The PDK used here is IHP SG13G2 with a modified .lib file: the timing, capacitance and power values were changed, while the .lef, .gds and wire RC files are unchanged. All results below are for the modified .lib, and differ from what the original PDK gives.

`config.mk`:
```
export PLATFORM = ihp-sg13g2
export DESIGN_NAME = correlation_stream
export DESIGN_NICKNAME = d
export VERILOG_FILES = /design/src/rtl/correlation_stream.sv
export SDC_FILE = /design/constraint.sdc
export NUM_CORES = 1
export LEC_CHECK = 0
export BUFFER_PORTS_ARGS = -buffer_cell sg13g2_buf_2
export CORE_UTILIZATION = 52
export DETAILED_ROUTE_END_ITERATION = 6
export LIB_FILES = /design/modified/sg13g2_stdcell_typ_1p20V_25C.lib
export PLACE_DENSITY = 0.88
export SLEW_MARGIN = 5
export SYNTH_ARGS = -nofsm -noshare
export SYNTH_HDL_FRONTEND = slang
export SYNTH_SLANG_ARGS = --single-unit
```
`constraint.sdc`:
```
create_clock -name Clock -period 2.7 [get_ports Clock]
set_input_delay 0.54 -clock Clock [delete_from_list [all_inputs] [get_ports Clock]]
set_output_delay 0.54 -clock Clock [all_outputs]
set_load 0.03 [all_outputs]
```
`src/rtl/correlation_stream.sv`:
```
`default_nettype none
// ============================================================================
// Module   : correlation_stream
// Purpose  : Streams NUM candidate words past a latched target and reports the
//            index/score of the candidate with the most (or fewest) agreeing bits.
// Revision : 1.0 - initial streaming release
// ============================================================================
module correlation_stream #(
    parameter int WIDTH = 32,
    parameter int NUM   = 16,
    parameter int IDX_W = $clog2(NUM),
    parameter int SC_W  = $clog2(WIDTH + 1)
) (
    input  logic             Clock,
    input  logic             Reset,
    input  logic             Start,
    input  logic             Mode,
    input  logic [WIDTH-1:0] Target_Num,
    input  logic             In_Valid,
    input  logic [WIDTH-1:0] In_Num,
    output logic             In_Ready,
    output logic             Busy,
    output logic             Out_Valid,
    output logic [IDX_W-1:0] Out_Index,
    output logic [SC_W-1:0]  Out_Score
);

    typedef enum logic [1:0] {
        S_IDLE  = 2'd0,
        S_RUN   = 2'd1,
        S_FLUSH = 2'd2,
        S_DONE  = 2'd3
    } state_t;

    localparam logic [IDX_W-1:0] c_last_idx = IDX_W'(NUM - 1);

    state_t           r_state;
    state_t           w_next_state;
    logic [WIDTH-1:0] r_target;
    logic             r_mode;
    logic [IDX_W-1:0] r_cnt;
    logic             r_s1_valid;
    logic [SC_W-1:0]  r_s1_score;
    logic [IDX_W-1:0] r_s1_idx;
    logic             r_best_valid;

    logic [WIDTH-1:0] w_agree;
    logic [SC_W-1:0]  w_score;
    logic             w_accept;
    logic             w_last;
    logic             w_better;
    logic             w_commit;

    assign In_Ready  = (r_state == S_RUN);
    assign Busy      = (r_state != S_IDLE);
    assign Out_Valid = (r_state == S_DONE);

    assign w_accept = In_Valid & In_Ready;
    assign w_last   = (r_cnt == c_last_idx);
    assign w_agree  = ~(In_Num ^ r_target);

    always_comb begin
        w_score = '0;
        for (int i = 0; i < WIDTH; i++) begin
            w_score = w_score + SC_W'(w_agree[i]);
        end
    end

    // Strict comparison keeps the earliest candidate on ties in both modes.
    assign w_better = r_mode ? (r_s1_score < Out_Score) : (r_s1_score > Out_Score);
    assign w_commit = r_s1_valid & (~r_best_valid | w_better);

    always_comb begin
        w_next_state = r_state;
        case (r_state)
            S_IDLE:  if (Start) w_next_state = S_RUN;
            S_RUN:   if (w_accept && w_last) w_next_state = S_FLUSH;
            S_FLUSH: w_next_state = S_DONE;
            S_DONE:  w_next_state = S_IDLE;
            default: w_next_state = S_IDLE;
        endcase
    end

    always_ff @(posedge Clock) begin
        if (!Reset) begin
            r_state      <= S_IDLE;
            r_target     <= '0;
            r_mode       <= 1'b0;
            r_cnt        <= '0;
            r_s1_valid   <= 1'b0;
            r_s1_score   <= '0;
            r_s1_idx     <= '0;
            r_best_valid <= 1'b0;
            Out_Index    <= '0;
            Out_Score    <= '0;
        end else begin
            r_state    <= w_next_state;
            r_s1_valid <= w_accept;

            if (r_state == S_IDLE && Start) begin
                r_target     <= Target_Num;
                r_mode       <= Mode;
                r_cnt        <= '0;
                r_best_valid <= 1'b0;
            end

            if (w_accept) begin
                r_s1_score <= w_score;
                r_s1_idx   <= r_cnt;
                if (!w_last) begin
                    r_cnt <= r_cnt + IDX_W'(1);
                end
            end

            // The result registers double as the running best.
            if (w_commit) begin
                Out_Score    <= r_s1_score;
                Out_Index    <= r_s1_idx;
                r_best_valid <= 1'b1;
            end
        end
    end

endmodule
`default_nettype wire

```
`ihp-sg13g2_excerpts/config.mk`:
```
# From ihp-sg13g2/config.mk (excerpt)
# A value set with ?= is a default, which the design's own settings replace.
export DONT_USE_CELLS += \
sg13g2_lgcp_1 \
sg13g2_sighold \
sg13g2_slgcp_1 \
sg13g2_dfrbp_2
export MIN_ROUTING_LAYER    ?= Metal2
export MAX_ROUTING_LAYER    ?= Metal5
```
`ihp-sg13g2_excerpts/tech.lef`:
```
# From ihp-sg13g2/lef/sg13g2_tech.lef (excerpt)
LAYER Metal2
  TYPE ROUTING ;
  DIRECTION VERTICAL ;
  PITCH 0.48 ;
  WIDTH 0.20 ;
END Metal2
LAYER Metal3
  TYPE ROUTING ;
  DIRECTION HORIZONTAL ;
  PITCH 0.42 ;
  WIDTH 0.20 ;
END Metal3
LAYER Metal4
  TYPE ROUTING ;
  DIRECTION VERTICAL ;
  PITCH 0.48 ;
  WIDTH 0.20 ;
END Metal4
LAYER Metal5
  TYPE ROUTING ;
  DIRECTION HORIZONTAL ;
  PITCH 0.42 ;
  WIDTH 0.20 ;
END Metal5
# From ihp-sg13g2/lef/sg13g2_stdcell.lef (excerpt)
SITE CoreSite
  CLASS CORE ;
  SIZE 0.48 BY 3.78 ;
END CoreSite
```
`ihp-sg13g2_excerpts/setRC.tcl`:
```
# From ihp-sg13g2/setRC.tcl (excerpt)
# kohm/um and pF/um, for estimates until the routed wires are extracted.
set_layer_rc -layer Metal2 -resistance 2.53519E-03 -capacitance 1.69121E-04
set_layer_rc -layer Metal3 -resistance 1.54329E-03 -capacitance 1.82832E-04
set_layer_rc -layer Metal4 -resistance 6.31424E-04 -capacitance 1.66454E-04
set_layer_rc -layer Metal5 -resistance 6.84051E-04 -capacitance 8.57431E-05
set_wire_rc -signal -resistance 2.07259E-03 -capacitance 1.73072E-04
set_wire_rc -clock -resistance 2.48603E-03 -capacitance 1.44812E-04
```
`ihp-sg13g2_excerpts/modified/cells.lib`:
```
/* modified .lib (not the original values) */
/* Excerpt of the modified library that the flow read. Cells: for some kinds of gate, the type with
   the most total area after synthesis of run 1. Some cells of the worst setup path after layout of
   run 1 are included. Delay tables are given for some arcs of that path, cut to the rows and
   columns near its slews and loads. Where several tables fit an arc's edges, the slowest sets its
   delay; tables that set no delay on this path are left out. Further tables are examples, with
   their first few index points only. Other cells, attributes and tables are omitted. */
/* /design/modified/sg13g2_stdcell_typ_1p20V_25C.lib (modified) */
library (sg13g2_stdcell_typ_1p20V_25C) {
  delay_model : table_lookup;
  capacitive_load_unit (1,pf);
  leakage_power_unit : "1pW";
  time_unit : "1ns";
  voltage_unit : "1V";
  input_threshold_pct_fall : 50;
  input_threshold_pct_rise : 50;
  nom_voltage : 1.2;
  output_threshold_pct_fall : 50;
  output_threshold_pct_rise : 50;
  slew_lower_threshold_pct_fall : 20;
  slew_lower_threshold_pct_rise : 20;
  slew_upper_threshold_pct_fall : 80;
  slew_upper_threshold_pct_rise : 80;
  power_lut_template (POWER_7x7ds1) {
    variable_1 : input_transition_time;
    variable_2 : total_output_net_capacitance;
  }
  lu_table_template (TIMING_DELAY_7x7ds1) {
    variable_1 : input_net_transition;
    variable_2 : total_output_net_capacitance;
  }
  power_lut_template (passive_POWER_7x1ds1) {
    variable_1 : input_transition_time;
  }
  cell (sg13g2_a21oi_1) {
    area : 9.072;
    cell_leakage_power : 244.981;
    pin (Y) {
      direction : "output";
      function : "!((A1*A2)+B1)";
      max_capacitance : 0.3;
    }
    pin (A1) {
      direction : "input";
      capacitance : 0.00301392;
      rise_capacitance : 0.00298592;
      fall_capacitance : 0.00304192;
    }
    pin (A2) {
      direction : "input";
      capacitance : 0.00304949;
      rise_capacitance : 0.00309582;
      fall_capacitance : 0.00300316;
    }
    pin (B1) {
      direction : "input";
      capacitance : 0.00287829;
      rise_capacitance : 0.0029488;
      fall_capacitance : 0.00280779;
    }
  }
  cell (sg13g2_a221oi_1) {
    area : 14.5152;
    pin (Y) {
      direction : "output";
      function : "!((A1*A2)+(B1*B2)+C1)";
      max_capacitance : 0.3;
      timing () {
        related_pin : "B1";
        timing_sense : negative_unate;
        timing_type : combinational;
        when : "(A1 * !A2 * B2 * !C1)";
        cell_rise (TIMING_DELAY_7x7ds1) {
          index_1 ("0.0186, 0.0966");
          index_2 ("0.001, 0.0234, 0.039");
          values ( \
            "0.10307, 0.319931, 0.46849", \
            "0.131873, 0.352026, 0.50123" \
          );
        }
      }
    }
    pin (A1) {
      direction : "input";
      capacitance : 0.00296655;
      rise_capacitance : 0.00294125;
      fall_capacitance : 0.00299185;
    }
    pin (A2) {
      direction : "input";
      capacitance : 0.00300247;
      rise_capacitance : 0.00305076;
      fall_capacitance : 0.00295419;
    }
    pin (B1) {
      direction : "input";
      capacitance : 0.00292453;
      rise_capacitance : 0.00291621;
      fall_capacitance : 0.00293285;
    }
    pin (B2) {
      direction : "input";
      capacitance : 0.00302059;
      rise_capacitance : 0.00308525;
      fall_capacitance : 0.00295594;
    }
    pin (C1) {
      direction : "input";
      capacitance : 0.0028559;
      rise_capacitance : 0.00293337;
      fall_capacitance : 0.00277843;
    }
  }
  cell (sg13g2_and2_1) {
    area : 9.072;
    cell_leakage_power : 229.809;
    pin (X) {
      direction : "output";
      function : "(A*B)";
      max_capacitance : 0.3;
    }
    pin (A) {
      direction : "input";
      capacitance : 0.00261884;
      rise_capacitance : 0.0026207;
      fall_capacitance : 0.00261696;
    }
    pin (B) {
      direction : "input";
      capacitance : 0.0026122;
      rise_capacitance : 0.00266718;
      fall_capacitance : 0.00255722;
    }
  }
  cell (sg13g2_and3_1) {
    area : 12.7008;
    pin (X) {
      direction : "output";
      function : "(A*B*C)";
      max_capacitance : 0.3;
      timing () {
        related_pin : "B";
        timing_sense : positive_unate;
        timing_type : combinational;
        cell_fall (TIMING_DELAY_7x7ds1) {
          index_1 ("0.0186, 0.0966");
          index_2 ("0.001, 0.0234");
          values ( \
            "0.0420209, 0.078912", \
            "0.0655987, 0.10316" \
          );
        }
      }
    }
    pin (A) {
      direction : "input";
      capacitance : 0.00261179;
      rise_capacitance : 0.00260446;
      fall_capacitance : 0.00261911;
    }
    pin (B) {
      direction : "input";
      capacitance : 0.00258984;
      rise_capacitance : 0.00263323;
      fall_capacitance : 0.00254646;
    }
    pin (C) {
      direction : "input";
      capacitance : 0.00259815;
      rise_capacitance : 0.00265391;
      fall_capacitance : 0.0025424;
    }
  }
  cell (sg13g2_buf_1) {
    area : 7.2576;
    cell_leakage_power : 244.904;
    pin (X) {
      direction : "output";
      function : "A";
      max_capacitance : 0.3;
    }
    pin (A) {
      direction : "input";
      capacitance : 0.00165227;
      rise_capacitance : 0.00167369;
      fall_capacitance : 0.00163086;
    }
  }
  cell (sg13g2_buf_2) {
    area : 9.072;
    pin (X) {
      direction : "output";
      function : "A";
      max_capacitance : 0.6;
      timing () {
        related_pin : "A";
        timing_sense : positive_unate;
        timing_type : combinational;
        cell_fall (TIMING_DELAY_7x7ds1) {
          index_1 ("0.0186, 0.0966");
          index_2 ("0.001, 0.0468");
          values ( \
            "0.0494486, 0.0992801", \
            "0.0788362, 0.129721" \
          );
        }
      }
    }
    pin (A) {
      direction : "input";
      capacitance : 0.00191206;
      rise_capacitance : 0.00194399;
      fall_capacitance : 0.00188013;
    }
  }
  cell (sg13g2_dfrbpq_1) {
    area : 48.9888;
    cell_leakage_power : 1036.35;
    pin (Q) {
      direction : "output";
      function : "IQ";
      max_capacitance : 0.3;
      timing () {
        related_pin : "CLK";
        timing_sense : non_unate;
        timing_type : rising_edge;
        cell_rise (TIMING_DELAY_7x7ds1) {
          index_1 ("0.0186, 0.0966, 0.174");
          index_2 ("0.001, 0.0234");
          values ( \
            "0.137555, 0.194969", \
            "0.170617, 0.228538", \
            "0.193206, 0.25102" \
          );
        }
      }
    }
    pin (CLK) {
      direction : "input";
      capacitance : 0.00254811;
      rise_capacitance : 0.0027318;
      fall_capacitance : 0.00233379;
      internal_power () {
        rise_power (passive_POWER_7x1ds1) {
          index_1 ("0.0186, 0.0966");
          values ( \
            "0.00983165, 0.00948784" \
          );
        }
      }
    }
    pin (D) {
      direction : "input";
      capacitance : 0.00130605;
      rise_capacitance : 0.00129677;
      fall_capacitance : 0.00131534;
    }
    pin (RESET_B) {
      direction : "input";
      capacitance : 0.00467973;
      rise_capacitance : 0.00468886;
      fall_capacitance : 0.00467211;
    }
    ff (IQ,IQN) {
      clear : "RESET_B'";
      clocked_on : "CLK";
      next_state : "D";
    }
  }
  cell (sg13g2_inv_1) {
    area : 5.4432;
    cell_leakage_power : 113.406;
    pin (Y) {
      direction : "output";
      function : "!(A)";
      max_capacitance : 0.3;
      timing () {
        related_pin : "A";
        timing_sense : negative_unate;
        timing_type : combinational;
        cell_rise (TIMING_DELAY_7x7ds1) {
          index_1 ("0.0186, 0.0966, 0.174");
          index_2 ("0.001, 0.0234, 0.039");
          values ( \
            "0.0152179, 0.0628237, 0.0948214", \
            "0.0294767, 0.0942605, 0.127533", \
            "0.0365999, 0.119162, 0.156315" \
          );
        }
      }
    }
    pin (A) {
      direction : "input";
      capacitance : 0.00220794;
      rise_capacitance : 0.00224778;
      fall_capacitance : 0.0021681;
    }
  }
  cell (sg13g2_mux2_1) {
    area : 18.144;
    cell_leakage_power : 317.777;
    pin (X) {
      direction : "output";
      function : "(!S*A0)+(S*A1)";
      max_capacitance : 0.3;
      timing () {
        related_pin : "A0";
        timing_sense : positive_unate;
        timing_type : combinational;
        cell_rise (TIMING_DELAY_7x7ds1) {
          index_1 ("0.0186, 0.0966");
          index_2 ("0.001, 0.0234, 0.039");
          values ( \
            "0.0660981, 0.125182, 0.16232", \
            "0.0958103, 0.155173, 0.192392" \
          );
        }
      }
      internal_power () {
        related_pin : "S";
        rise_power (POWER_7x7ds1) {
          index_1 ("0.0186, 0.0966");
          index_2 ("0.001, 0.0234");
          values ( \
            "0.00907677, 0.00945737", \
            "0.00898543, 0.00934673" \
          );
        }
      }
    }
    pin (A0) {
      direction : "input";
      capacitance : 0.0025303;
      rise_capacitance : 0.00256894;
      fall_capacitance : 0.00249165;
    }
    pin (A1) {
      direction : "input";
      capacitance : 0.002625;
      rise_capacitance : 0.00266348;
      fall_capacitance : 0.00258651;
    }
    pin (S) {
      direction : "input";
      capacitance : 0.00459578;
      rise_capacitance : 0.0046379;
      fall_capacitance : 0.00455367;
    }
  }
  cell (sg13g2_nand2_1) {
    area : 7.2576;
    cell_leakage_power : 136.493;
    pin (Y) {
      direction : "output";
      function : "!(A*B)";
      max_capacitance : 0.3;
      timing () {
        related_pin : "A";
        timing_sense : negative_unate;
        timing_type : combinational;
        cell_rise (TIMING_DELAY_7x7ds1) {
          index_1 ("0.0186, 0.0966");
          index_2 ("0.001, 0.0234");
          values ( \
            "0.0159026, 0.0608022", \
            "0.0305939, 0.0906591" \
          );
        }
      }
    }
    pin (A) {
      direction : "input";
      capacitance : 0.00253962;
      rise_capacitance : 0.00257632;
      fall_capacitance : 0.00250291;
    }
    pin (B) {
      direction : "input";
      capacitance : 0.00262075;
      rise_capacitance : 0.00272451;
      fall_capacitance : 0.00251698;
    }
  }
  cell (sg13g2_nor2_1) {
    area : 7.2576;
    cell_leakage_power : 147.604;
    pin (Y) {
      direction : "output";
      function : "!(A+B)";
      max_capacitance : 0.3;
      timing () {
        related_pin : "A";
        timing_sense : negative_unate;
        timing_type : combinational;
        cell_rise (TIMING_DELAY_7x7ds1) {
          index_1 ("0.0186, 0.0966");
          index_2 ("0.001, 0.0234");
          values ( \
            "0.0281051, 0.115854", \
            "0.0439591, 0.136707" \
          );
        }
      }
    }
    pin (A) {
      direction : "input";
      capacitance : 0.00255417;
      rise_capacitance : 0.00253023;
      fall_capacitance : 0.00257811;
    }
    pin (B) {
      direction : "input";
      capacitance : 0.00245201;
      rise_capacitance : 0.00251393;
      fall_capacitance : 0.00239009;
    }
  }
  cell (sg13g2_o21ai_1) {
    area : 9.072;
    cell_leakage_power : 197.558;
    pin (Y) {
      direction : "output";
      function : "!((A1+A2)*B1)";
      max_capacitance : 0.3;
      timing () {
        related_pin : "A1";
        timing_sense : negative_unate;
        timing_type : combinational;
        cell_fall (TIMING_DELAY_7x7ds1) {
          index_1 ("0.0966, 0.174, 0.3294");
          index_2 ("0.001, 0.0234");
          values ( \
            "0.0475879, 0.114761", \
            "0.0584259, 0.134094", \
            "0.0724555, 0.165457" \
          );
        }
      }
    }
    pin (A1) {
      direction : "input";
      capacitance : 0.0030344;
      rise_capacitance : 0.00311776;
      fall_capacitance : 0.00295103;
    }
    pin (A2) {
      direction : "input";
      capacitance : 0.00300654;
      rise_capacitance : 0.00317479;
      fall_capacitance : 0.00283829;
    }
    pin (B1) {
      direction : "input";
      capacitance : 0.00288867;
      rise_capacitance : 0.00296966;
      fall_capacitance : 0.00280768;
    }
  }
  cell (sg13g2_or2_1) {
    area : 9.072;
    cell_leakage_power : 184.981;
    pin (X) {
      direction : "output";
      function : "(A+B)";
      max_capacitance : 0.3;
    }
    pin (A) {
      direction : "input";
      capacitance : 0.00185156;
      rise_capacitance : 0.00184448;
      fall_capacitance : 0.00185864;
    }
    pin (B) {
      direction : "input";
      capacitance : 0.00172284;
      rise_capacitance : 0.00176172;
      fall_capacitance : 0.00168395;
    }
  }
  cell (sg13g2_or3_1) {
    area : 12.7008;
    pin (X) {
      direction : "output";
      function : "(A+B+C)";
      max_capacitance : 0.3;
      timing () {
        related_pin : "C";
        timing_sense : positive_unate;
        timing_type : combinational;
        cell_fall (TIMING_DELAY_7x7ds1) {
          index_1 ("0.0186, 0.0966");
          index_2 ("0.001, 0.0234");
          values ( \
            "0.0777216, 0.129278", \
            "0.0975004, 0.149506" \
          );
        }
      }
    }
    pin (A) {
      direction : "input";
      capacitance : 0.00194567;
      rise_capacitance : 0.00195361;
      fall_capacitance : 0.00193775;
    }
    pin (B) {
      direction : "input";
      capacitance : 0.00189572;
      rise_capacitance : 0.00192328;
      fall_capacitance : 0.00186816;
    }
    pin (C) {
      direction : "input";
      capacitance : 0.00180231;
      rise_capacitance : 0.00187454;
      fall_capacitance : 0.00173009;
    }
  }
  cell (sg13g2_tiehi) {
    area : 7.2576;
    cell_leakage_power : 89.4218;
    pin (L_HI) {
      direction : "output";
      function : "1";
    }
  }
  cell (sg13g2_xnor2_1) {
    area : 14.5152;
    cell_leakage_power : 344.738;
    pin (Y) {
      direction : "output";
      function : "!(A^B)";
      max_capacitance : 0.3;
      internal_power () {
        related_pin : "B";
        rise_power (POWER_7x7ds1) {
          index_1 ("0.0186, 0.0966");
          index_2 ("0.001, 0.0234, 0.039");
          values ( \
            "0.00660237, 0.00657493, 0.00642514", \
            "0.0063225, 0.00645335, 0.00642155" \
          );
        }
      }
    }
    pin (A) {
      direction : "input";
      capacitance : 0.004385;
      rise_capacitance : 0.00441088;
      fall_capacitance : 0.00435911;
    }
    pin (B) {
      direction : "input";
      capacitance : 0.00396888;
      rise_capacitance : 0.0039855;
      fall_capacitance : 0.00395227;
    }
  }
  cell (sg13g2_xor2_1) {
    area : 14.5152;
    pin (X) {
      direction : "output";
      function : "(A^B)";
      max_capacitance : 0.3;
      timing () {
        related_pin : "B";
        timing_sense : non_unate;
        timing_type : combinational;
        cell_fall (TIMING_DELAY_7x7ds1) {
          index_1 ("0.0966, 0.174");
          index_2 ("0.001, 0.0234, 0.039");
          values ( \
            "0.0725174, 0.186698, 0.255251", \
            "0.0919477, 0.226007, 0.298334" \
          );
        }
      }
    }
    pin (A) {
      direction : "input";
      capacitance : 0.00448131;
      rise_capacitance : 0.00453465;
      fall_capacitance : 0.00442797;
    }
    pin (B) {
      direction : "input";
      capacitance : 0.00400578;
      rise_capacitance : 0.00406908;
      fall_capacitance : 0.00394247;
    }
  }
}
```
(results with the modified .lib)
# After elaboration in Yosys (flattened, before gate mapping)
# Index checks and enable logic that the tools add are counted.
[op_classes]
bitwise_logic = 6
shifts = 0
n_lt_le_gt_ge = 2
muxes = 9
n_reduce_logical = 6
n_div = 0
eq_ne = 6
n_addsub = 32
mul = 0
[op_table]
columns = ["operator", "count"]
rows = [
  ["6-bit by 1-bit adder with 6-bit output", 26],
  ["32-bit NOT", 1],
  ["32-bit XOR", 1],
  ["4-bit 2-to-1 mux", 3],
  ["2-bit case mux with 4 select lines", 1],
  ["5-bit by 1-bit adder with 6-bit output", 1],
  ["6-bit > comparator", 1],
  ["6-bit less-than comparator", 1],
  ["4-bit by 1-bit adder with 5-bit output", 1],
  ["3-bit by 1-bit adder with 4-bit output", 1],
  ["4-bit by 1-bit adder with 4-bit output (second input constant)", 1],
  ["2-bit == test (second input constant)", 2],
  ["4-bit == test (second input constant)", 1],
  ["2-bit 2-to-1 mux", 2],
  ["2-bit nonzero test", 2],
  ["2-bit by 1-bit adder with 3-bit output", 1],
  ["1-bit 2-to-1 mux", 3],
  ["1-bit by 1-bit adder with 2-bit output", 1],
  ["1-bit bitwise AND", 2],
  ["2-bit by 1-bit == test with 1-bit output (second input constant)", 1],
  ["1-bit logical AND", 2],
  ["2-bit zero test", 1],
  ["2-bit by 1-bit inequality test with 1-bit output (second input constant)", 1],
  ["2-bit inequality test (second input constant)", 1],
  ["other kinds (3)", 3],
]
[totals]
n_memories = 0
latchBits = 0
mem_bits_rw = 0
input_bits = 69
output_inout_bits = 13
regBits = 61
elab_cells = 71
mem_bits_ro = 0

# Depth between registers and ports, before layout
# Gate-level depths: netlist of run 1.
[depth]
depth_word = 33
ltp_mapped = 16
ltp_nobuf = 14

# Least setup slack after synthesis of run 1
# OpenSTA, ideal clock, no wires.
[synth_timing]
path_type = "input -> register"
startpoint = "input port In_Num[15]"
endpoint = "register r_s1_score[5]"
cell_stages = 14
path_buffers = 0
path_slack_ps = 18
arrival_ps = 2572
setup_ps = 109
required_time_ps = 2591
path_cell_list = "xor2_1 > xnor2_1 > xnor2_1 > xor2_1 > xor2_1 > xnor2_1 > xnor2_1 > a21oi_1 > xor2_1 > xor2_1 > a21oi_2 > a21o_1 > or3_1 > a21oi_2"
[synth_between]
elab_chain_cells = 19
[synth_lines]
columns = ["element", "line", "source"]
rows = [
  ["from (decl)", "20", "input logic [WIDTH-1:0] In_Num,"],
  ["32-bit XOR", "60", "assign w_agree = ~(In_Num ^ r_target);"],
  ["32-bit NOT", "60", ""],
  ["6-bit by 1-bit adder with 6-bit output (17 in series)", "65", "w_score = w_score + SC_W'(w_agree[i]);"],
  ["to (signal assigned)", "108", "r_s1_score <= w_score;"],
  ["to (decl)", "43", "logic [SC_W-1:0] r_s1_score;"],
]
# Every way passes these cells.
# A chain may end at the register's enable or synchronous reset.

# Worst setup path after layout of run 1
[layout_timing]
startpoint = "input port In_Num[13]"
endpoint = "register r_s1_score[4]"
[layout_between]
elab_chain_cells = 21
[layout_lines]
columns = ["element", "line"]
rows = [
  ["32-bit XOR", "60"],
  ["32-bit NOT", "60"],
  ["6-bit by 1-bit adder with 6-bit output (19 in series)", "65"],
]
# Every way passes these cells.

# The excerpt's cells in the synthesized netlist of run 1
[synth_cell_usage]
columns = ["lib_cell", "count", "area_um2"]
rows = [
  ["dfrbpq_1", 61, 2988.3],
  ["mux2_1", 45, 816.5],
  ["xnor2_1", 55, 798.3],
  ["and2_1", 50, 453.6],
  ["xor2_1", 27, 391.9],
  ["nand2_1", 48, 348.4],
  ["a21oi_1", 32, 290.3],
  ["o21ai_1", 31, 281.2],
  ["nor2_1", 34, 246.8],
  ["buf_1", 25, 181.4],
  ["or2_1", 9, 81.6],
  ["and3_1", 5, 63.5],
  ["a221oi_1", 3, 43.5],
  ["inv_1", 8, 43.5],
  ["or3_1", 2, 25.4],
  ["tiehi", 1, 7.3],
  ["other types (14)", 77, 825.4],
  ["all cells", 513, 7887.0],
]

# Worst setup path after layout of run 1, arc by arc
# Loads are pin plus wire capacitance. Wire resistance can move a delay away from a plain table lookup.
[layout_launch]
path_type = "input -> register"
port_arrival_ns = 0.5400
[layout_arcs]
columns = ["lib_cell", "pins", "edge_in_out", "input_wire_delay_ns", "input_transition_ns", "output_load_pF", "cell_delay_ns"]
rows = [
  ["buf_2", "A->X", "rise->rise", 0.0000, 0.0000, 0.0052, 0.0434],
  ["xor2_1", "B->X", "rise->rise", 0.0000, 0.0177, 0.0078, 0.1206],
  ["xnor2_1", "A->Y", "rise->rise", 0.0001, 0.0960, 0.0106, 0.1486],
  ["xnor2_1", "B->Y", "rise->rise", 0.0001, 0.1275, 0.0122, 0.1658],
  ["xor2_1", "A->X", "rise->rise", 0.0001, 0.1459, 0.0092, 0.1834],
  ["xor2_1", "A->X", "rise->rise", 0.0000, 0.1144, 0.0054, 0.1488],
  ["xnor2_1", "B->Y", "rise->rise", 0.0000, 0.0812, 0.0145, 0.1626],
  ["xnor2_1", "A->Y", "rise->fall", 0.0001, 0.1573, 0.0118, 0.1554],
  ["a21oi_1", "A2->Y", "fall->rise", 0.0002, 0.1025, 0.0108, 0.1558],
  ["xor2_1", "A->X", "rise->rise", 0.0001, 0.1252, 0.0116, 0.1918],
  ["xor2_1", "B->X", "rise->fall", 0.0001, 0.1325, 0.0052, 0.1048],
  ["buf_2", "A->X", "fall->fall", 0.0000, 0.0725, 0.0166, 0.0868],
  ["buf_1", "A->X", "fall->fall", 0.0003, 0.0312, 0.0133, 0.0716],
  ["and3_1", "B->X", "fall->fall", 0.0001, 0.0403, 0.0056, 0.0563],
  ["or3_1", "C->X", "fall->fall", 0.0000, 0.0198, 0.0128, 0.1052],
  ["a221oi_1", "B1->Y", "fall->rise", 0.0001, 0.0435, 0.0040, 0.1415],
  ["o21ai_1", "A1->Y", "rise->fall", 0.0000, 0.1293, 0.0018, 0.0547],
]
[layout_path_end]
arrival_ns = 2.6390
required_time_ns = 2.8289
path_slack_ns = 0.1900

(results with the modified .lib)
==> results of run 1 <==
-- Yosys cell counts --
master / instances / area, um^2
sg13g2_a21oi_2: 3 / 43.5
sg13g2_o21ai_1: 31 / 281
sg13g2_or4_1: 1 / 14.5
sg13g2_nor2_1: 34 / 247
sg13g2_inv_1: 8 / 43.5
sg13g2_mux2_1: 45 / 816
sg13g2_nand4_1: 6 / 65.3
sg13g2_or3_1: 2 / 25.4
sg13g2_and3_1: 5 / 63.5
sg13g2_and2_1: 50 / 454
sg13g2_a21o_1: 9 / 114
sg13g2_nand2_1: 48 / 348
sg13g2_nand3_1: 8 / 72.6
sg13g2_a22oi_1: 5 / 54.2
sg13g2_mux2_2: 4 / 79.8
sg13g2_xnor2_1: 55 / 798
sg13g2_a21oi_1: 32 / 290
sg13g2_dfrbpq_1: 61 / 2990
sg13g2_a221oi_1: 3 / 43.5
sg13g2_or2_1: 9 / 81.6
sg13g2_buf_1: 25 / 181
sg13g2_nor3_1: 12 / 109
sg13g2_nand3b_1: 1 / 12.7
sg13g2_xor2_1: 27 / 392
sg13g2_nor4_1: 1 / 10.9
sg13g2_nand2_2: 1 / 10.9
sg13g2_nor2b_1: 10 / 90.7
sg13g2_nand2b_1: 15 / 136
sg13g2_or2_2: 1 / 10.9
sg13g2_tiehi: 1 / 7.26
-- area by class of cell --
type | instances | area, um^2
Inverter | 8 | 43.5
Clock buffer | 20 | 435
Tie cell | 61 | 443
Fill cell | 730 | 5340
Timing Repair Buffer | 109 | 940
Multi-Input combinational cell | 418 | 4670
Sequential cell | 61 | 2990
-- worst paths after layout --
kind / slack, ns / cells after the start / end / startpoint
setup / recovery: 0.19 / 17 / r_s1_score[4] / In_Num[13]
hold / removal: 0.26 / 2 / r_s1_score[2] / r_s1_score[2]
setup reg to reg: 0.37 / 16 / r_s1_score[4] / r_target[13]
hold reg to reg: 0.26 / 2 / r_s1_score[2] / r_s1_score[2]
-- registers in the layout (all words and copies together), names as in the netlist --
| register | cells |
|---|---|
| Out_Index | 4 |
| Out_Score | 6 |
| r_best_valid | 1 |
| r_cnt | 4 |
| r_mode | 1 |
| r_s1_idx | 4 |
| r_s1_score | 6 |
| r_s1_valid | 1 |
| r_state | 2 |
| r_target | 32 |
-- cells in the final DEF (no fill, tap or decap) --
master           count
sg13g2_buf_2        82
sg13g2_dfrbpq_1     61
sg13g2_tiehi        61
sg13g2_xnor2_1      55
sg13g2_and2_1       50
sg13g2_nand2_1      48
sg13g2_mux2_1       45
sg13g2_nor2_1       34
sg13g2_o21ai_1      31
sg13g2_a21oi_1      31
sg13g2_xor2_1       27
sg13g2_buf_1        27
sg13g2_buf_8        16
sg13g2_nand2b_1     15
sg13g2_nor3_1       12
sg13g2_nor2b_1      10
sg13g2_or2_1         9
sg13g2_a21o_1        9
sg13g2_inv_1         8
sg13g2_nand3_1       8
sg13g2_nand4_1       6
sg13g2_and3_1        5
sg13g2_a22oi_1       5
sg13g2_mux2_2        4
sg13g2_a21oi_2       4
sg13g2_buf_4         4
sg13g2_a221oi_1      3
sg13g2_or3_1         2
sg13g2_nand3b_1      1
sg13g2_nand2_2       1
sg13g2_or2_2         1
sg13g2_or4_1         1
sg13g2_nor4_1        1
-- worst min-delay path, delay by kind of cell, from the launching register on --
family / cells / cell delay, ns
DFF: 1 / 0.17
and+or+nand+nor: 1 / 0.03
AOI/OAI and AO/OA: 1 / 0.02
-- logic make-up after synthesis --
group | Yosys count | share of synthesized area
AOI/OAI and AO/OA | 83 | 0.105
xor gates and xnor gates | 82 | 0.151
buffers and inverters | 33 | 0.0285
DFF | 61 | 0.379
muxes | 49 | 0.114
other | 1 | 0.000920
and+or+nand+nor | 204 | 0.222
-- per-layer routing --
layer,wire length [um],share of wire
Metal4,591,0.041
Metal3,5710,0.39
Metal5,9,0.00062
Metal2,8260,0.57
-- through the flow --
step | instance area [um^2] | TNS (ns) | total power, W
detailed placement | 9070 | -0.0159 | 0.00321
CTS | 9510 | 0 | 0.00386
finish | 9520 | 0 | 0.00394
global placement | 9070 | 0 | 0.00309
global route | 9520 | -0.0682 | 0.00423
floorplan | 8320 | 0 | 0.00280
-- power breakdown --
group          internal [W]  total, W  switching [W]
clock              0.000404  0.000640       0.000235
combinational       0.00102   0.00213        0.00112
sequential          0.00115   0.00117      0.0000229
-- repair_timing --
item                                    CTS  global route
endpoints found under the setup margin    0             3
setup buffers                             0             1
gates resized for setup                   0             1
==> results, run 1 <==
- The power density normalized to cell area is 414 nW/um^2.
- The height of the chip is ~160 um.
- The final reports fail on fanout limit.
- The minimum clock period is about 2.5 ns.
- The total overflow left after global routing is 0.
- The number of I/O port buffers is a little over 80.
- The critical path goes through buf_2, xor2_1, xnor2_1, xnor2_1, xor2_1, xor2_1, xnor2_1, xnor2_1, a21oi_1, xor2_1, xor2_1, buf_2, buf_1, and3_1, or3_1, a221oi_1, o21ai_1.
- Setup violations remaining at the end of the flow were counted as 0.
- The clock net in this run drives a total of 61 sinks.
- The first detailed-routing pass ran for 4 iterations.
- The worst setup path is of the in -> reg kind.
- The number of instances in the synthesized netlist is 513.
- The clock-pin slew of the registers on the worst-case setup and hold paths is approximately 0.020 ns.
- The number of standard-cell rows in the floorplan is 32.
- The synthesized area is 7890 um^2.
- The buffer levels on the longest clock path is 2.
- On the final layout, the worst hold slack is 0.257 ns.
- In this run the worst path has a maximum fanout of 3.
- For the final database, setup skew stands at around 0.0023 ns.
- The type of destination of the critical path is a register.
- During tapcell insertion the tool placed 0 well taps.
- The critical path contains buffers and inverters numbering 3 combined.
- The detail-routed via count per cell is 5.61.
- The slew of the pin with the lowest slew margin is 0.284 ns.
- Across all layers, the routed design uses 3,796 vias.
- The number of antenna diodes in the final layout is 0.
- For this run, the number of Yosys warnings is 1.
- After floorplanning, the core was sized to cover between 10,000 and 15,000 um^2.
- The total global-route track usage is 0.0842.
- The run finished, with violations left.
- The Metal4 layer usage reported by global route is 0.00312.
- The worst pin sits at a relative slew slack of 0.887.
- The setup slack after layout is 0.190 ns.
- The number of max-slew violations in the final report is 0.
- The number of antenna-violating nets in the routed design is 0.
- For this run, global-route usage on Metal2 was measured as 0.227.
- The worst path required time is approximately 2.8 ns.
- The level count of the clock H-tree is 4.
- The overall die width is between 150 and 200 um.
- The top-level I/O count is slightly above 80.
- The most congested layer reported by global routing is Metal2.
- For this configuration, the core starts out at a cell density of 0.531.
- Dividing the final minimum period by the clock period gives 0.930.
- The startpoint type of the worst setup path is an input pin.
- At the worst endpoint, the arrival time is around 2.6 ns.
- Summed over all cells, the static leakage comes to between 600 and 700 nW.
- The initial antenna violation count is 0.
- The worst setup slack before clock tree synthesis is -0.0137 ns.
- The final core area utilization is 0.641.
- IR analysis of the VDD net gives a maximum drop of a little over 0.008 V.
- The number of max-fanout violations in the final report is 1.
- Detailed placement ended at an HPWL of roughly 12,000 um.
- The number of max-cap violations is 0.
- The critical path's slowest cell is sg13g2_xor2_1.
- Dividing the detail-routed wire length by the instance count gives around 22 um.
- Clock tree synthesis inserted a total of 17 buffers.
- The count of routing violations after the opening detailed-route iteration is 257.
- The clock reaches the later pin of the worst-skew pair after 0.23 ns.
- The last weighted congestion value of the routability-driven placer is roughly 0.53.
- The number of storage elements in the synthesis netlist is roughly 60.
- The count of placed standard cells in the final layout, fillers left out is roughly 680.
- The top achievable clock speed is about 400 MHz.
- The post-synthesis area per instance is about 15 um^2.
- The maximum number of pins on one net before global-route repair is 17.
- The wire length of the first global-routing pass is 24,000 um.
- The total count of hold-check failures in the final report is 0.
- The post-synthesis to final-layout area growth is 20.7%.
- The synthesized netlist contains 30 unique library cells.
- The critical path's largest stage delay is ~0.19 ns.
- The via count of the first global-routing pass is approximately 4,000.
- For this run, design rule violations remaining after detail routing come to 0.
- The global routing Metal3 resource utilization is 0.119.
- The clock tree from TritonCTS is done.
- The sum of routed wire length over all layers is between 10,000 and 15,000 um.
- In this run the worst hold path is classified as reg -> reg.
- The most numerous cell on the critical path is sg13g2_xor2_1.
- The die covers approximately 25,000 um^2.
- The share of the Yosys chip area taken by registers is 0.379.
- The ratio of cells with drive above 1 in the final layout is 0.165.
- In this run, placement finished with an instance count of 656.
- The dominant delay contributor by cell family on the critical path is XOR/XNOR gates.
- The cts-stage hold buffer count is 0.
- The net count of the finished layout is about 750.
- CTS placed an instance of sg13g2_buf_4 at the clock tree root.
(Power assumes the default switching activity.)
==> run 2, diff against run 1 <==
PLACE_DENSITY = 0.84   (was 0.88)
(results with the modified .lib)
==> run 2 against run 1 <==
  * The flow still finishes with violations (fanout limit)
  * Combinational power down 5%
  * Wire length down 0.42%
  * Global-route usage fell by 0.077 points
  * Critical endpoint unchanged
  * Largest power group unchanged
==> results, run 2 (same netlist as run 1, synthesis figures left out) <==
- The slew of the pin with the lowest slew margin came to 0.273 ns (-0.0105 ns).
- The final non-filler cell area is 9510 um^2 (-0.15%).
- The most numerous cell on the critical path is sg13g2_xor2_1.
- The area inside the core boundary is 14,900 um^2 (unchanged).
- The via count of the first global-routing pass is 3,943 (-0.25%).
- The run finished, with violations left.
- The residual overflow from global routing was 0 (unchanged).
- The initial antenna violation count came to 0 (unchanged).
- The initial core utilization is 0.531 (unchanged).
- The startpoint-to-endpoint class of the critical path is in -> reg.
- The number of search-and-repair iterations in the first detailed-routing pass came to 5 (+1).
- The most congested layer reported by global routing is Metal2.
- The number of max-fanout violations in the final report is 1 (unchanged).
- In this design, the largest share of critical-path delay is due to XOR/XNOR gates.
- The last weighted congestion value of the routability-driven placer was 0.554 (+3.5%).
- The total global-route track usage is 0.0835 (-0.000765).
- The area taken by flip-flops and latches is 2990 um^2 (unchanged).
- The clock tree skew after final layout came to 0.00304 ns (+0.000706 ns).
- The Metal4 layer usage reported by global route is 0.00165 (-0.00147).
- The largest registers in the layout are r_target: 32 flops, Out_Score: 6 flops, r_s1_score: 6 flops.
- The number of flip-flops under the largest register name came to 32 (unchanged).
- The count of routing violations after the opening detailed-route iteration is 217 (-16%).
- The number of antenna-violating nets in the routed design is 0 (unchanged).
- The sum of routed wire length over all layers came to 14,500 um (-0.42%).
- The DRC violation count after routing was 0 (unchanged).
- The commonest non-fill, non-tap cell in the layout is sg13g2_buf_2.
- The number of tap cells added at floorplan is 0 (unchanged).
- The power density normalized to cell area is 404 nW/um^2 (-2.4%).
- The final routed wire length divided by cell count is 21.5 um (-0.27%).
- The post-DP HPWL is 11,900 um (+0.63%).
- The maximum number of pins on one net before global-route repair is 17 (unchanged).
- The latest clock arrival within the worst-skew pair is 0.23 ns (about the same).
- The total setup buffers inserted after CTS came to 0 (unchanged).
- Setup repair after global routing left no endpoint under its margin.
- The number of I/O port buffers is 81 (unchanged).
- The final number of setup-violating endpoints is 0 (unchanged).
- The CTS sink count is 61 (unchanged).
- The critical path's largest stage delay is 0.21 ns (+0.02 ns).
- The final hold slack is 0.249 ns (-0.00752 ns).
- The global routing Metal3 resource utilization is 0.124 (+0.00543).
- The clock-pin slew of the registers on the worst-case setup and hold paths is 0.02 ns (about the same).
- The number of clock buffers inserted by TritonCTS is 17 (unchanged).
- The largest register by flop count is r_target.
- The relative max-transition margin is 0.891 (+0.00418).
- The die outline area came to 25,000 um^2 (unchanged).
- The ratio of cells with drive above 1 in the final layout is 0.163 (-0.00271).
- The kind of path behind the tightest hold check is reg -> reg.
- The buffer levels on the longest clock path was 2 (unchanged).
- The total number of vias is 3,857 (+1.6%).
- The worst path required time was 2.83 ns (about the same).
- The minimum clock period is 2.54 ns (+0.0251 ns).
- The register-to-register setup slack was 0.35 ns (-0.02 ns).
- The post-synthesis to final-layout area growth is 20.5%.
- The overall die width is 158 um (unchanged).
- The wire length of the first global-routing pass is 23,800 um (-0.99%).
- The level count of the clock H-tree is 4 (unchanged).
- The number of fill cells in the layout is 758 (+3.8%).
- TritonCTS built the clock tree.
- STA classifies the critical path endpoint as a register.
- The CTS root buffer is sg13g2_buf_4.
- The critical path goes through buf_2, xor2_1, xnor2_1, xnor2_1, xor2_1, xor2_1, xnor2_1, xnor2_1, a21oi_1, xor2_1, xor2_1, buf_1, and3_1, or3_1, a221oi_1, o21ai_1.
- The portion of the clock cycle consumed by the worst path in the final layout is 0.939 (+0.00929).
- The top-level I/O count was 82 (unchanged).
- The detail-routed via count per cell is 5.71 (+1.8%).
- The number of gates resized after cts was 0 (unchanged).
- The number of max-slew violations in the final report was 0 (unchanged).
- The number of standard-cell rows in the floorplan is 32 (unchanged).
- The worst ir drop on vdd is 0.00521 V (-36%).
- Among all stages on the critical path, the largest delay is contributed by sg13g2_xor2_1.
- The worst-path maximum fanout was 3 (unchanged).
- The antenna diode count came to 0 (unchanged).
- The buffering stage count on the worst path with inverters included is 2 (-1).
- The cts-stage hold buffer count came to 0 (unchanged).
- The post-placement cell area is 9070 um^2 (unchanged).
- The Metal2 track demand over resource in global routing came to 0.218 (-0.00898).
- The final reports fail on fanout limit.
- The height of the chip is 158 um (unchanged).
- The startpoint type of the worst setup path is an input pin.
- The data arrival time at the worst-slack endpoint is 2.66 ns (+0.02 ns).
- The final net count came to 744 (-0.13%).
- The library cells used most frequently in the layout, excluding fill and tap cells, are sg13g2_buf_2 (81), sg13g2_dfrbpq_1 (61), sg13g2_tiehi (61).
- The multi-input gate area in the final layout was 4670 um^2 (-0.12%).
- The static leakage is 646 nW (-0.66%).
- The total count of hold-check failures in the final report is 0 (unchanged).
- The top achievable clock speed is 394 MHz (-0.99%).
- The number of max-cap violations is 0 (unchanged).
-- run 2: cell types whose count changed in the layout (fill, tap and decap cells not counted), sizes merged --
cell	change
buf	-1
-- run 2: path summary, 6_finish.rpt --
path / startpoint / cells after the start / endpoint
worst min-delay path: r_s1_score[2] / 2 / r_s1_score[2]
worst max register to register: r_target[15] / 15 / r_s1_score[4]
worst max-delay path: In_Num[15] / 16 / r_s1_score[4]
worst min register to register: r_s1_score[2] / 2 / r_s1_score[2]
-- run 2: worst reg2reg max path, delay by kind of cell, from the launching register on --
kind,cells,stage delay [ns]
simple gates,2,0.16
buf+inv,1,0.10
flops,1,0.16
xor+xnor,9,1.46
compound gates,3,0.38
-- run 2: per-stage QoR --
| step | TNS [ns] | std cells | utilization | power (W) | setup slack [ns] |
|---|---|---|---|---|---|
| 2_1_floorplan | 0 | 573 | - | 0.00280 | 0.0185 |
| 3_3_place_gp | 0 | 656 | 0.610 | 0.00309 | 0.101 |
| 3_5_place_dp | -0.0807 | 656 | 0.610 | 0.00317 | -0.0402 |
| 4_1_cts | 0 | 676 | 0.640 | 0.00384 | 0.205 |
| 5_1_grt | 0 | 676 | 0.640 | 0.00413 | 0.00326 |
| 6_report | 0 | 676 | 0.640 | 0.00384 | 0.165 |
-- run 2: metal layers --
layer / part of all wire / vias up / routed length, um
Metal1: - / 2032 / -
Metal2: 0.54 / 1704 / 7860
Metal3: 0.41 / 121 / 5990
Metal4: 0.045 / 0 / 653
Metal5: 0 / - / 0
-- run 2: area by class of cell --
type                            instances  share of cell area
Tie cell                               61              0.0466
Multi-Input combinational cell        418               0.491
Sequential cell                        61               0.314
Inverter                                8             0.00458
Clock buffer                           20              0.0458
Timing Repair Buffer                  108              0.0979
-- run 2: report_power, final --
group | switching [W] | internal (W)
clock | 0.000242 | 0.000404
sequential | 0.0000227 | 0.00115
combinational | 0.00105 | 0.000977
total | 0.00131 | 0.00253
==> run 3, diff against run 2 <==
PLACE_DENSITY = 0.76   (was 0.84)
(results with the modified .lib)
==> run 3 against run 2 <==
  * The run still ends with fanout limit unresolved
  * Wire length up 0.57%
  * Largest power group unchanged
  * First-iteration DRC count down 13%
  * Final cell count up 0.59%
  * Global-route usage about the same
==> results, run 3 (same netlist as run 1, synthesis figures left out) <==
- The startpoint identified for the worst hold timing path is r_s1_score[4].
- The initial antenna violation count came to 0 (unchanged).
- The count of routing violations after the opening detailed-route iteration is 189 (-13%).
- The static leakage is 640 nW (-0.98%).
- The register-to-register setup slack came to 0.33 ns (-0.02 ns).
- The number of standard-cell rows in the floorplan is 32 (unchanged).
- The number of stages on the worst hold path came to 2 (unchanged).
- The die outline area is 25,000 um^2 (unchanged).
- The residual overflow from global routing is 0 (unchanged).
- The capture endpoint of the worst hold path is r_s1_score[4].
- The sum of routed wire length over all layers came to 14,600 um (+0.57%).
- The number of gates resized after cts is 0 (unchanged).
- The post-synthesis to final-layout area growth is 20.9%.
- The power density normalized to cell area is 403 nW/um^2 (-0.29%).
- The depth of the worst register-to-register path was 14 (-1).
- The DRC violation count after routing is 0 (unchanged).
- The largest registers in the layout are r_target: 32 flops, Out_Score: 6 flops, r_s1_score: 6 flops.
- The worst path required time was 2.82 ns (about the same).
- The top achievable clock speed was 394 MHz (-0.15%).
- The final core area utilization was 0.642 (+0.00195).
- The data arrival time at the worst-slack endpoint is 2.66 ns (about the same).
- The number of antenna-violating nets in the routed design came to 0 (unchanged).
- The clock-pin slew of the registers on the worst-case setup and hold paths is 0.02 ns (about the same).
- The total global-route track usage is 0.0839 (+0.000443).
- Counting flops per register, the top entry is r_target.
- TritonCTS built the clock tree.
- The worst-path maximum fanout is 4 (+1).
- The worst ir drop on vdd is 0.00761 V (+46%).
- In this run the critical register-to-register path is captured at r_s1_score[5].
- The final reports fail on fanout limit.
- CTS placed an instance of sg13g2_buf_4 at the clock tree root.
- The final routed wire length divided by cell count is 21.5 um (about the same).
- The number of max-cap violations is 0 (unchanged).
- STA classifies the critical path endpoint as a register.
- STA classifies the critical path startpoint as an input pin.
- The area inside the core boundary is 14,900 um^2 (unchanged).
- The commonest non-fill, non-tap cell in the layout is sg13g2_buf_2.
- The flow ran to the end, but the final reports show violations.
- The height of the chip is 158 um (unchanged).
- The aggregate negative setup slack is 0 ns (unchanged).
- The final number of setup-violating endpoints is 0 (unchanged).
- The total setup buffers inserted after CTS is 0 (unchanged).
- The worst register-to-register path begins at r_target[19].
- The last weighted congestion value of the routability-driven placer came to 0.519 (-6.3%).
- The maximum number of pins on one net before global-route repair came to 17 (unchanged).
- The relative max-transition margin came to 0.895 (+0.00418).
- The number of clock buffers inserted by TritonCTS came to 17 (unchanged).
- The clock tree skew after final layout is 0.00422 ns (+0.00118 ns).
- The level count of the clock H-tree came to 4 (unchanged).
- The number of max-fanout violations in the final report came to 1 (unchanged).
- The total number of vias is 3,720 (-3.6%).
- The slew of the pin with the lowest slew margin came to 0.263 ns (-0.0105 ns).
- The number of max-slew violations in the final report was 0 (unchanged).
- The minimum clock period is 2.54 ns (+0.00390 ns).
- The top-level I/O count is 82 (unchanged).
- The cts-stage hold buffer count is 0 (unchanged).
- The kind of path behind the tightest hold check is reg -> reg.
- The portion of the clock cycle consumed by the worst path in the final layout was 0.940 (+0.00145).
- The wire length of the first global-routing pass is 23,700 um (about the same).
- The buffer levels on the longest clock path is 2 (unchanged).
- The latest clock arrival within the worst-skew pair is 0.23 ns (about the same).
- The total count of hold-check failures in the final report is 0 (unchanged).
- The final net count is 748 (+0.54%).
- The number of I/O port buffers is 81 (unchanged).
- The CTS sink count came to 61 (unchanged).
- The number of flip-flops under the largest register name is 32 (unchanged).
- The number of search-and-repair iterations in the first detailed-routing pass is 4 (-1).
- The startpoint-to-endpoint class of the critical path is in -> reg.
- The number of tap cells added at floorplan is 0 (unchanged).
- Setup repair after global routing left no endpoint under its margin.
- The post-DP HPWL came to 12,000 um (+0.94%).
- Leaving out fill and tap cells, the most frequent cells in the layout are sg13g2_buf_2 (81), sg13g2_dfrbpq_1 (61), sg13g2_tiehi (61).
- The ratio of cells with drive above 1 in the final layout is 0.162 (-0.000957).
- The via count of the first global-routing pass is 3,901 (-1.1%).
- The antenna diode count is 0 (unchanged).
- The detail-routed via count per cell is 5.47 (-4.1%).
- The initial core utilization is 0.531 (unchanged).
- The overall die width is 158 um (unchanged).
-- run 3: changes by cell type in the layout (fill, tap and decap cells not counted) --
| cell | before | now |
|---|---|---|
| sg13g2_buf_1 | 27 | 31 |
-- run 3: worst max path at each step --
stage | from | to | slack, ns | depth (start not counted)
final | In_Num[19] | r_s1_score[5] | 0.16 | 15
after global routing | In_Num[19] | r_s1_score[5] | 0.02 | 15
after CTS | In_Num[19] | r_s1_score[5] | 0.20 | 15
after detailed placement | In_Num[19] | r_s1_score[5] | -0.04 | 15
after global placement | In_Num[13] | r_s1_score[5] | 0.11 | 15
after floorplan | In_Num[15] | r_s1_score[5] | 0.02 | 14
-- run 3: worst max-delay path, stage by stage --
cell and delay (ns):
sg13g2_buf_2 0.04, sg13g2_xor2_1 0.15, sg13g2_xnor2_1 0.19, sg13g2_xnor2_1 0.14, sg13g2_xnor2_1 0.15, sg13g2_xnor2_1 0.17
sg13g2_xnor2_1 0.13, sg13g2_xnor2_1 0.12, sg13g2_a21oi_1 0.16, sg13g2_xor2_1 0.21, sg13g2_xor2_1 0.23, sg13g2_a21oi_2 0.12
sg13g2_a21o_1 0.15, sg13g2_or3_1 0.10, sg13g2_a21oi_2 0.05
-- run 3: cell type report --
cell class                      count  area (um^2)
Fill cell                         772         5330
Multi-Input combinational cell    418         4670
Sequential cell                    61         2990
Timing Repair Buffer              112          960
Tie cell                           61          443
Clock buffer                       20          435
Inverter                            8         43.5
-- run 3: where the power goes --
group          total, W  internal, W  switching, W
sequential      0.00117      0.00115     0.0000226
clock          0.000644     0.000404      0.000239
combinational   0.00203     0.000983       0.00104
total           0.00384      0.00254       0.00131
-- run 3: stage by stage --
stage                     power, W  setup WS, ns  hold slack [ns]  cell area, um^2  cells
after floorplan            0.00280        0.0185            0.223             8320    573
after global placement     0.00311         0.106            0.246             9100    660
after detailed placement   0.00319       -0.0353            0.249             9100    660
after CTS                  0.00385         0.201            0.254             9540    680
after global routing       0.00411        0.0181            0.263             9540    680
final                      0.00384         0.161            0.255             9540    680
-- run 3: metal layers --
layer | wire [um] | global-route usage | vias to the layer above
Metal1 | - | - | 2033
Metal5 | 0 | 0 | -
Metal2 | 8290 | 0.223 | 1620
Metal3 | 5920 | 0.124 | 67
Metal4 | 378 | 0 | 0
